## config.mk

```make
export PLATFORM = asap7
export DESIGN_NAME = peak_serializer
export DESIGN_NICKNAME = d
export VERILOG_FILES = /design/src/rtl/shazam_pkg.sv /design/src/rtl/peak_serializer.sv
export SDC_FILE = /design/constraint.sdc
export NUM_CORES = 1
export LEC_CHECK = 0
export BUFFER_PORTS_ARGS = -buffer_cell BUFx2_ASAP7_75t_R
export CORE_MARGIN = 1
export CORE_UTILIZATION = 56
export CORNER = WC
export DETAILED_ROUTE_END_ITERATION = 16
export HOLD_SLACK_MARGIN = 15.0
export PLACE_DENSITY_LB_ADDON = 0.15
export REMOVE_ABC_BUFFERS = 1
export SYNTH_ARGS = -nofsm -noshare
export SYNTH_HDL_FRONTEND = slang
export SYNTH_SLANG_ARGS = --single-unit
```

## constraint.sdc

```tcl
# times in ps, capacitances in fF
create_clock -name clk -period 820 [get_ports clk]
set_input_delay 41 -clock clk [delete_from_list [all_inputs] [get_ports clk]]
set_output_delay 41 -clock clk [all_outputs]
set_load 2 [all_outputs]
```

## src/rtl/shazam_pkg.sv

```systemverilog
// Shared defaults and state encoding for the peak serializer.
package shazam_pkg;

   localparam int unsigned N_PEAKS_DEF = 16;
   localparam int unsigned FREQ_W_DEF  = 9;
   localparam int unsigned MAG_W_DEF   = 16;
   localparam logic [8:0]  MARKER_DEF  = 9'h1FF;

   typedef enum logic [1:0] {
      IDLE = 2'd0,
      SCAN = 2'd1,
      HOLD = 2'd2,
      MARK = 2'd3
   } ser_state_t;

endpackage : shazam_pkg

```

## src/rtl/peak_serializer.sv

```systemverilog
// Walks a captured spectral-peak array and emits the frequency bin of every
// entry whose magnitude meets the threshold, then an optional end-of-frame
// marker, over a valid/ready stream.
module peak_serializer
   import shazam_pkg::*;
#(
   parameter int unsigned       N_PEAKS     = N_PEAKS_DEF,
   parameter int unsigned       FREQ_W      = FREQ_W_DEF,
   parameter int unsigned       MAG_W       = MAG_W_DEF,
   parameter int unsigned       ENTRY_W     = FREQ_W + MAG_W,
   parameter logic [FREQ_W-1:0] MARKER      = FREQ_W'(MARKER_DEF),
   parameter bit                EMIT_MARKER = 1'b1
) (
   input  logic               clk,
   input  logic               rst_n,
   input  logic               load,
   input  logic [ENTRY_W-1:0] data_in [N_PEAKS],
   input  logic [MAG_W-1:0]   mag_threshold,
   input  logic               out_ready,
   output logic [FREQ_W-1:0]  out_data,
   output logic               out_valid,
   output logic               busy,
   output logic               frame_dropped
);

   localparam int unsigned     IDX_W    = (N_PEAKS > 1) ? $clog2(N_PEAKS) : 1;
   localparam logic [IDX_W-1:0] LAST_IDX = IDX_W'(N_PEAKS - 1);

   ser_state_t          r_state;
   ser_state_t          w_state_nxt;
   logic [IDX_W-1:0]    r_idx;
   logic [IDX_W-1:0]    w_idx_nxt;
   logic [FREQ_W-1:0]   r_out_data;
   logic [FREQ_W-1:0]   w_data_nxt;
   logic                r_out_valid;
   logic                w_valid_nxt;
   logic                r_busy;
   logic                r_dropped;
   logic                w_dropped_nxt;
   logic                w_capture;
   logic                w_advance;
   logic [ENTRY_W-1:0]  r_entries [N_PEAKS];
   logic [MAG_W-1:0]    r_thr;
   logic [ENTRY_W-1:0]  w_entry;
   logic [FREQ_W-1:0]   w_freq;
   logic [MAG_W-1:0]    w_mag;
   logic                w_last;

   assign w_entry = r_entries[r_idx];
   assign w_freq  = w_entry[ENTRY_W-1:MAG_W];
   assign w_mag   = w_entry[MAG_W-1:0];
   assign w_last  = (r_idx == LAST_IDX);

   // Frame capture; contents are only meaningful once a load was accepted.
   always_ff @(posedge clk) begin
      if (w_capture) begin
         r_entries <= data_in;
         r_thr     <= mag_threshold;
      end
   end

   // State and output registers.
   always_ff @(posedge clk or negedge rst_n) begin
      if (!rst_n) begin
         r_state     <= IDLE;
         r_idx       <= '0;
         r_out_data  <= '0;
         r_out_valid <= 1'b0;
         r_busy      <= 1'b0;
         r_dropped   <= 1'b0;
      end else begin
         r_state     <= w_state_nxt;
         r_idx       <= w_idx_nxt;
         r_out_data  <= w_data_nxt;
         r_out_valid <= w_valid_nxt;
         r_busy      <= (w_state_nxt != IDLE);
         r_dropped   <= w_dropped_nxt;
      end
   end

   // Next-state and next-output logic.
   always_comb begin
      w_state_nxt   = r_state;
      w_idx_nxt     = r_idx;
      w_data_nxt    = r_out_data;
      w_valid_nxt   = r_out_valid;
      w_dropped_nxt = load && (r_state != IDLE);
      w_capture     = 1'b0;
      w_advance     = 1'b0;

      case (r_state)
         IDLE: begin
            if (load) begin
               w_capture   = 1'b1;
               w_idx_nxt   = '0;
               w_state_nxt = SCAN;
            end
         end
         SCAN: begin
            if (w_mag >= r_thr) begin
               w_data_nxt  = w_freq;
               w_valid_nxt = 1'b1;
               w_state_nxt = HOLD;
            end else begin
               w_advance = 1'b1;
            end
         end
         HOLD: begin
            if (r_out_valid && out_ready) begin
               w_valid_nxt = 1'b0;
               w_advance   = 1'b1;
            end
         end
         MARK: begin
            if (r_out_valid && out_ready) begin
               w_valid_nxt = 1'b0;
               w_state_nxt = IDLE;
            end
         end
         default: begin
            w_valid_nxt = 1'b0;
            w_state_nxt = IDLE;
         end
      endcase

      // Move past the current entry: next entry, marker, or done.
      if (w_advance) begin
         if (!w_last) begin
            w_idx_nxt   = r_idx + IDX_W'(1);
            w_state_nxt = SCAN;
         end else if (EMIT_MARKER) begin
            w_data_nxt  = MARKER;
            w_valid_nxt = 1'b1;
            w_state_nxt = MARK;
         end else begin
            w_state_nxt = IDLE;
         end
      end
   end

   assign out_data      = r_out_data;
   assign out_valid     = r_out_valid;
   assign busy          = r_busy;
   assign frame_dropped = r_dropped;

endmodule : peak_serializer

```

==> results of run 1 <==
## worst max-delay path, stage by stage, from the launching register on
cell and delay, ps:
DFFASRHQNx1 93, BUFx6f 58, BUFx2 58, NAND2x1 19, OA211x2 56, OR3x1 46, OA211x2 57, OR3x1 60
OA211x2 63, AND4x1 34, AOI22x1 31, OA21x2 94, AOI211x1 40, AO221x2 62
## placed cells by master (no fill, tap or decap), drive strengths merged, types with 2 or more instances in the layout
cell type	instances
AOI21	3
OA211	75
AO31	8
OR5	5
AOI221	12
AND4	12
DFFASRHQN	18
AO21	496
OR3	22
AO32	3
OR2	18
NAND2	64
BUF	1695
OA21	26
XNOR2	3
AOI211	13
AOI22	9
AND3	38
NAND3	6
AO221	60
TIEHI	18
OA31	2
NOR2	344
MAJ	5
AO22	5
OR4	9
INV	111
AO222	11
OAI21	8
DFFHQN	416
OA22	2
AND2	142
## worst paths after layout
| path | start | to | slack (ps) | cells past startpoint |
|---|---|---|---|---|
| max | r_idx[1] | out_data[7] | 19 | 13 |
| max in group asynchronous | rst_n | r_idx[2] | 733 | 6 |
| min reg2reg | r_entries[300] | r_entries[300] | 97 | 2 |
| min in group asynchronous | rst_n | out_data[0] | 39 | 6 |
| min | data_in[354] | r_entries[354] | -39 | 3 |
| max reg2reg | r_idx[1] | out_data[7] | 19 | 13 |
## cells by family (layout without fill, tap and decap cells)
kind of cell / after synthesis / in the layout / synth area share [%]
other cells: 1 / 18 / 0.0154
fa+ha+maj: 5 / 5 / 0.231
xor+xnor: 4 / 4 / 0.226
flops: 434 / 434 / 45.2
compound gates: 736 / 736 / 27.2
buf+inv: 276 / 1806 / 6.49
simple gates: 659 / 660 / 20.7
## registers in the layout, indices dropped and copies added, names as in the netlist
signal / cells
frame_dropped: 1
busy: 1
out_data: 9
out_valid: 1
r_entries: 400
r_thr: 16
r_state: 2
r_idx: 4
## metrics by stage
stage	hold WS [ps]	instance area (sq um)	setup TNS, ps	setup WS [ps]
floorplan	12.8	270	-1491900	-3626
finish	-39.0	408	0	18.6
global placement	67.5	312	0	30.3
global route	-42.9	408	-0.0667	-0.0667
detailed placement	68.4	312	0	19.6
CTS	-65.7	361	0	10.5
## where the power goes
| group | switching [mW] | internal (mW) |
|---|---|---|
| registers | 0.000264 | 0.485 |
| logic | 0.0254 | 0.0580 |
| clock network | 0.176 | 0.195 |
## what timing repair did
| item | CTS | global route |
|---|---|---|
| hold buffers | 533 | 639 |
| setup buffers | 0 | 2 |
| gates resized for setup | 0 | 5 |
| setup endpoints to repair | 0 | 11 |
| hold endpoints to repair | 440 | 408 |
## area by class of cell
cell class	instances	area share (%)
clock inverters	8	0.153
flip-flops and latches	434	31.4
multi-input cells	1405	33.6
well taps	166	1.18
tie cells	18	0.193
clock buffers	35	2.33
repair buffers	1660	30.0
inverters	103	1.13
## layer usage
layer  GRT usage [%]  wire length [microns]
M2              33.6                   2870
M3              30.7                   4660
M4              3.94                   1180
M5              3.26                    405
M6                 0                      0
M7                 0                      0
==> impl_results.md, run 1 <==
- Clock root cell: BUFx8
- Die width: 24.5 microns
- Leakage: 5810 nW
- Clk Latency, worst-skew pair: 138 ps
- Sequential area share after synthesis: 45.2%
- HP Class: in2reg
- Main synth FF type: DFFHQNx1
- Power per cell area: 2310 nW/um^2
- CP Capture Type: register
- Synth top area share: 42.8%
- Clock sinks: 434
- Arrival time at the worst endpoint: 921 ps
- Area grow syn2layout: 44.1%
- Placeable Area: 503 sq um
- Average wire per standard cell: 2.38 microns
- Aggregate global routing overflow: 0
- Max FO, Critical Path: 28
- Max-slew headroom: 22.9%
- DRT iter0 DRCs: 875
- Most frequent cells after synthesis: 495 x AO21x1, 416 x DFFHQNx1, 344 x NOR2x1
- Cells after Synth: 2115
- Starting Density: 56.3%
- Max rail drop VDD: 0.00152 V
- Synth area leaders: DFFHQNx1 43%, AO21x1 15%, NOR2x1 11%, AND2x2 4.4%, BUFx2 3.8%
- Detail Route Antenna Nets: 0
- Area occupied by multi-input gates: 137 sq um
- Placed insts: 2611
- CP startpoint kind: register
- Top cell type by total area after synthesis: DFFHQNx1
- Top-count cell post-synth: AO21x1
- Max Freq: 1.25 GHz
- Vias in the first global route: 22.0k
- Failing checks: negative hold slack
- Share of layout cells above drive strength 1: 55.0%
- GPL Wtd Cong: 0.587
- Final core occ: 81.1%
- Hold Violations, Final: 29
- Unique cell type count in the Yosys netlist: 47
- IO Count: 432
- Global Route Usage Sum: 14.7%
- Max cap viols: 0
- Port bufs: 431
- WHS: -39.0 ps
- Post-Syn Area per Cell: 0.134 sq um
- Num rows: 83
- Fillers: 1939
- Vias: 27.4k
- DRC: 0
- TritonCTS Buffers: 25
- Full die area: 600 sq um
- Reg area: 128 sq um
- Number of iterations in the first detailed-routing pass: 7
- Status: finished with violations
- CTS H-tree depth: 1
- Largest net degree at the start of global routing: 86
- Kind of critical path: reg2reg
- Asr flop ratio synth: 4.15%
- Setup violators final: 0
- Max Buffers Root-to-Sink: 3
- Synth warn: 1
- Clock Pin Slew Worst Setup and Hold Paths: 25 ps
- Skew final: 15.1 ps
- Global-route wire length before repair: 11300 microns
- ANT cells: 0
- Chip Height: 24.5 microns
- Crit path time final: 801 ps
- Overall power: 0.945 mW
- Dpl hpwl: 5020 microns
- CP required: 940 ps
- Fin crit share: 97.7%
- Vias per cell: 7.14
- Final nets: 4067
- Syn Std Cell Area: 284 sq um
- CTS tree: built
- Slew Viols, Final: 0
- Slew @ Worst Pin: 247 ps
- Final wirelength: 9110 microns
- Flops & latches, synth: 434
- Fin cells: 3829
Power figures use the tool's default switching activity.
==> run 2, diff against run 1 <==
--- a/config.mk
+++ b/config.mk
@@ -10,7 +10,6 @@
 export CORE_UTILIZATION = 56
 export CORNER = WC
 export DETAILED_ROUTE_END_ITERATION = 16
-export HOLD_SLACK_MARGIN = 15.0
 export PLACE_DENSITY_LB_ADDON = 0.15
 export REMOVE_ABC_BUFFERS = 1
 export SYNTH_ARGS = -nofsm -noshare
==> impl_results.md, run 2 (same netlist as run 1, synthesis figures left out) <==
- Commonest cells after routing, fill and taps aside: 1630 x BUFx2, 495 x AO21x1, 416 x DFFHQNx1, 344 x NOR2x1, 141 x AND2x2
- Biggest register: r_entries
- Global Route Usage Sum: 14.7% (about the same)
- Global-route wire length before repair: 11300 microns (about the same)
- Clk Latency, worst-skew pair: 142 ps (+3 ps)
- Crit path depth: 14 (+1)
- Aggregate global routing overflow: 0 (unchanged)
- Overall power: 0.948 mW (+0.32%)
- Crit path time final: 806 ps (+4.92 ps)
- HP Class: in2reg
- Clock root cell: BUFx8
- TritonCTS Buffers: 25 (unchanged)
- Dpl cell area: 312 sq um (unchanged)
- WHS: -33.8 ps (+5.19 ps)
- Share of layout cells above drive strength 1: 55.0% (unchanged)
- Critical register-to-register path endpoint: r_idx[2]
- Most common cell after layout, fill and taps aside: BUFx2
- Reg2reg start: r_idx[1]
- Status: finished with violations
- Dpl hpwl: 5020 microns (unchanged)
- Hold Crit Depth: 3 (unchanged)
- CP most frequent cell: AO21x1
- Slew Viols, Final: 0 (unchanged)
- Average wire per standard cell: 2.37 microns (-0.47%)
- Placeable Area: 503 sq um (unchanged)
- Final wirelength: 9070 microns (-0.47%)
- Detail Route Antenna Nets: 0 (unchanged)
- R2R cell count: 14 (+1)
- Hold Violations, Final: 2 (-93%)
- Fin cells: 3829 (unchanged)
- Failing checks: negative hold slack
- Max rail drop VDD: 0.00215 V (+42%)
- Port bufs: 431 (unchanged)
- Final nets: 4067 (unchanged)
- Leakage: 5750 nW (-1.2%)
- Worst Hold Path EP: r_thr[13]
- Largest net degree at the start of global routing: 86 (unchanged)
- Power per cell area: 2320 nW/um^2 (+0.32%)
- Number of iterations in the first detailed-routing pass: 4 (-3)
- Vias in the first global route: 22.0k (-0.036%)
- GPL Wtd Cong: 0.587 (unchanged)
- DRC: 0 (unchanged)
- CP max-delay cell: DFFASRHQNx1
- DRT iter0 DRCs: 813 (-7.1%)
- CTS H-tree depth: 1 (unchanged)
- Num rows: 83 (unchanged)
- Cell area after layout: 408 sq um (unchanged)
- Clock Pin Slew Worst Setup and Hold Paths: 24 ps (about the same)
- Crit path largest cell delay: 100 ps (+5 ps)
- Vias: 27.3k (-0.026%)
- CP startpoint kind: register
- Clock sinks: 434 (unchanged)
- Max-slew headroom: 21.4% (-1.5 points)
- Starting Density: 56.3% (unchanged)
- Worst Path Buf+Inv: 3 (+1)
- Max Freq: 1.24 GHz (-0.61%)
- CTS tree: built
- Fin crit share: 98.3% (+0.60 points)
- CP required: 923 ps (-16 ps)
- Arrival time at the worst endpoint: 910 ps (-11 ps)
- Hold Crit Start: mag_threshold[13]
- Max cap viols: 0 (unchanged)
- Die width: 24.5 microns (unchanged)
- ANT cells: 0 (unchanged)
- Max reg flops: 400 (unchanged)
- CP cell instances: BUFx6f, BUFx6f, AND2x2, AO21x1, AO222x2, AO211x2, AO21x1, AND4x1, OA211x2, OR3x1, AO21x2, NAND2x2, BUFx2, AO21x1
- Slew @ Worst Pin: 252 ps (+4.94 ps)
- CP top delay family: compound AO/OA/AOI/OAI gates
- Chip Height: 24.5 microns (unchanged)
- IO Count: 432 (unchanged)
- Fillers: 1910 (-1.5%)
- Max Buffers Root-to-Sink: 3 (unchanged)
- RSZ-0062 raised after global routing: no
- Skew final: 18.0 ps (+2.90 ps)
- Placed insts: 2611 (unchanged)
- Vias per cell: 7.14 (about the same)
- Max FO, Critical Path: 28 (unchanged)
- Area grow syn2layout: 44.1% (unchanged)
- Reg2reg setup slack: 14 ps (-5 ps)
- CP Capture Type: register
- Kind of critical path: reg2reg
- Full die area: 600 sq um (unchanged)
- Setup violators final: 0 (unchanged)
## run 2: cell counts in the layout (fill, tap and decap cells not counted)
Identical to the previous run, type by type.
## run 2: cell type report
| cell class | count | area (sq um) | share of cell area, % |
|---|---|---|---|
| Multi-Input combinational cell | 1405 | 137 | 33.6 |
| Sequential cell | 434 | 128 | 31.4 |
| Timing Repair Buffer | 1660 | 123 | 30.0 |
| Clock buffer | 35 | 9.54 | 2.33 |
| Tap cell | 166 | 4.84 | 1.18 |
| Inverter | 103 | 4.62 | 1.13 |
| Tie cell | 18 | 0.787 | 0.193 |
| Clock inverter | 8 | 0.627 | 0.153 |
## run 2: tightest hold or removal path: stages
cell and delay (ps):
BUFx2 26, AND2x2 30, AO21x1 26
## run 2: worst max-delay path by stage
stage / startpoint / to
6_report: r_idx[1] / r_idx[2]
5_1_grt: r_idx[1] / out_data[7]
3_3_place_gp: r_idx[1] / out_data[5]
4_1_cts: r_idx[0] / out_data[7]
2_1_floorplan: r_state[1] / r_entries[339]
3_5_place_dp: r_idx[0] / out_data[4]
## run 2: what timing repair did
action,CTS,global route
endpoints found under the hold margin,439,244
resized for setup,0,5
endpoints found under the setup margin,0,11
setup buffers,0,2
hold buffers,532,640
## run 2: layer usage
layer	global-route usage [%]	up-vias	wire length [microns]
M3	30.7	2307	4660
M4	3.94	391	1100
M7	0	-	0
M1	-	10295	-
M6	0	0	0
M5	3.25	0	410
M2	33.6	14353	2910
## run 2: power by group
part	leakage [nW]	internal, mW	switching, mW	total [mW]
logic	4170	0.0605	0.0263	0.0909
clock network	215	0.195	0.175	0.371
registers	1360	0.485	0.000261	0.486
## run 2: metrics by stage
step,setup TNS [ps],setup slack [ps],util [%]
6_report,0,13.7,81.1
5_1_grt,0,2.15,81.1
4_1_cts,0,10.5,71.8
3_5_place_dp,0,19.6,62.1
3_3_place_gp,0,30.3,62.1
2_1_floorplan,-1491900,-3626,-
==> run 3, diff against run 2 <==
--- a/config.mk
+++ b/config.mk
@@ -5,9 +5,9 @@
 export SDC_FILE = /design/constraint.sdc
 export NUM_CORES = 1
 export LEC_CHECK = 0
-export BUFFER_PORTS_ARGS = -buffer_cell BUFx2_ASAP7_75t_R
+export BUFFER_PORTS_ARGS = -buffer_cell BUFx4_ASAP7_75t_R
 export CORE_MARGIN = 1
-export CORE_UTILIZATION = 56
+export CORE_UTILIZATION = 55
 export CORNER = WC
 export DETAILED_ROUTE_END_ITERATION = 16
 export PLACE_DENSITY_LB_ADDON = 0.15
==> constraint.sdc (replaced) <==
# times in ps, capacitances in fF
create_clock -name clk -period 820 [get_ports clk]
set_input_delay 82 -clock clk [delete_from_list [all_inputs] [get_ports clk]]
set_output_delay 82 -clock clk [all_outputs]
set_load 2 [all_outputs]
==> impl_results.md, run 3 (same netlist as run 1, synthesis figures left out) <==
- Vias in the first global route: 20.9k (-4.8%)
- Average wire per standard cell: 2.45 microns (+3.5%)
- Skew final: 15.6 ps (-2.44 ps)
- Slew @ Worst Pin: 303 ps (+50.9 ps)
- Number of iterations in the first detailed-routing pass: 4 (unchanged)
- Hold Violations, Final: 0 (-2)
- DRC: 0 (unchanged)
- M2 WL: 2700 microns (-7.0%)
- RSZ-0062 raised after global routing: no
- Full die area: 610 sq um (+1.7%)
- P_sw: 0.182 mW (-9.7%)
- Num rows: 83 (unchanged)
- Max rail drop VDD: 0.00187 V (-13%)
- Leakage: 5050 nW (-12%)
- DRT iter0 DRCs: 732 (-10%)
- Biggest register: r_entries
- Clock root cell: BUFx8
- Clock Pin Slew Worst Setup and Hold Paths: 25 ps (about the same)
- Global-route wire length before repair: 11100 microns (-1.6%)
- Max FO, Critical Path: 30 (+7.1%)
- TritonCTS Buffers: 24 (-4.0%)
- P_int: 0.726 mW (-2.0%)
- Cell area after layout: 359 sq um (-12%)
- M4 wire len: 779 microns (-29%)
- Final core occ: 70.9% (-10 points)
- Arrival time at the worst endpoint: 922 ps (+12 ps)
- Comb pwr share: 7.9% (-1.7 points)
- Vias: 22.1k (-19%)
- Area grow syn2layout: 26.7%
- Max cap viols: 0 (unchanged)
- Starting Density: 55.9% (-0.40 points)
- Dpl cell area: 325 sq um (+3.9%)
- Slew Viols, Final: 0 (unchanged)
- Vias per cell: 7.39 (+3.5%)
- Most common cell after layout, fill and taps aside: AO21x1
- GPL Wtd Cong: 0.588 (+0.15%)
- Detail Route Antenna Nets: 0 (unchanged)
- Fin crit share: 97.8% (-0.50 points)
- Crit path time final: 802 ps (-4.09 ps)
- Final wirelength: 7330 microns (-19%)
- ANT cells: 0 (unchanged)
- Largest net degree at the start of global routing: 113 (+31%)
- Die width: 24.7 microns (+0.83%)
- Clk Latency, worst-skew pair: 138 ps (-3 ps)
- Clock sinks: 434 (unchanged)
- Seq pwr share: 53.3% (+2.0 points)
- Max-slew headroom: 5.45% (-16 points)
- Kind of critical path: reg2reg
- Share of layout cells above drive strength 1: 41.5% (-13 points)
- CTS H-tree depth: 1 (unchanged)
- CP startpoint kind: register
- Power share of the clock group: 38.8% (-0.3 points)
- Global Route Usage Sum: 14.0% (-0.65 points)
- WHS: 11.6 ps (+45.4 ps)
- Max Buffers Root-to-Sink: 3 (unchanged)
- M3 WL: 3430 microns (-26%)
- Sw Ratio: 20.0% (-1.3 points)
- Max Freq: 1.25 GHz (+0.51%)
- Setup_tns: 0 ps (unchanged)
- Aggregate global routing overflow: 0 (unchanged)
- Chip Height: 24.7 microns (+0.83%)
- Max reg flops: 400 (unchanged)
- Setup violators final: 0 (unchanged)
- CP Capture Type: register
- CP required: 939 ps (+16 ps)
- Placeable Area: 507 sq um (+0.72%)
- Port bufs: 431 (unchanged)
- Commonest cells after routing, fill and taps aside: 495 x AO21x1, 431 x BUFx4, 416 x DFFHQNx1, 362 x BUFx2, 344 x NOR2x1
- Status: finished clean
- HP Class: in2reg
- CTS tree: built
- Dpl hpwl: 5080 microns (+1.2%)
- IO Count: 432 (unchanged)
- Final nets: 3228 (-21%)
- Power per cell area: 2540 nW/um^2 (+9.4%)
[run 3: final cells by class]
class / instances / area, sq um
flip-flops and latches: 434 / 128
clock inverters: 3 / 0.219
fillers: 2428 / 148
inverters: 103 / 4.62
clock buffers: 38 / 9.46
tie cells: 18 / 0.787
multi-input cells: 1405 / 137
well taps: 166 / 4.84
repair buffers: 822 / 74.1
[run 3: final timing paths]
| path | start | end | slack [ps] | cells past startpoint |
|---|---|---|---|---|
| max in group asynchronous | rst_n | r_idx[0] | 761 | 3 |
| setup reg to reg | r_idx[1] | out_data[7] | 18 | 14 |
| min in group asynchronous | rst_n | out_data[7] | 17 | 3 |
| hold / removal | data_in[5] | r_entries[5] | 12 | 3 |
| hold reg to reg | r_entries[150] | r_entries[150] | 97 | 2 |
| setup / recovery | r_idx[1] | out_data[7] | 18 | 14 |
[run 3: stage by stage]
step	total power, mW	instances	setup slack, ps
final	0.913	2989	17.8
after global routing	0.930	2989	1.95
after CTS	0.914	2986	4.58
after detailed placement	0.552	2607	13.4
after global placement	0.553	2607	25.0
after floorplan	0.506	1959	-3626
[run 3: what timing repair did]
item,in CTS,in global routing
hold buffers,338,0
hold endpoints to repair,354,0
setup buffers,0,1
resized for setup,0,4
endpoints found under the setup margin,0,10
[run 3: critical path, stage by stage (launching register included)]
cell	delay, ps
DFFASRHQNx1	99
BUFx6f	52
BUFx6f	57
NAND2x1	19
OA211x2	54
AO221x1	46
OA211x2	51
OR3x1	63
OA211x2	64
AND4x1	36
AOI22x1	31
OA21x2	62
BUFx3	54
AOI211x1	22
AO221x2	60
[run 3: routing by layer]
metal	track usage (%)	vias up
M3	28.1	1496
M6	0	0
M7	0	-
M1	-	8616
M5	4.53	2
M4	3.24	314
M2	32.8	11666
[run 3: power groups by stage]
stage | sequential [mW] | combinational (mW) | clock, mW
floorplan | 0.503 | 0.00342 | 0
global placement | 0.503 | 0.0500 | 0
detailed placement | 0.503 | 0.0498 | 0
CTS | 0.487 | 0.0723 | 0.355
global route | 0.486 | 0.0748 | 0.369
finish | 0.486 | 0.0724 | 0.354
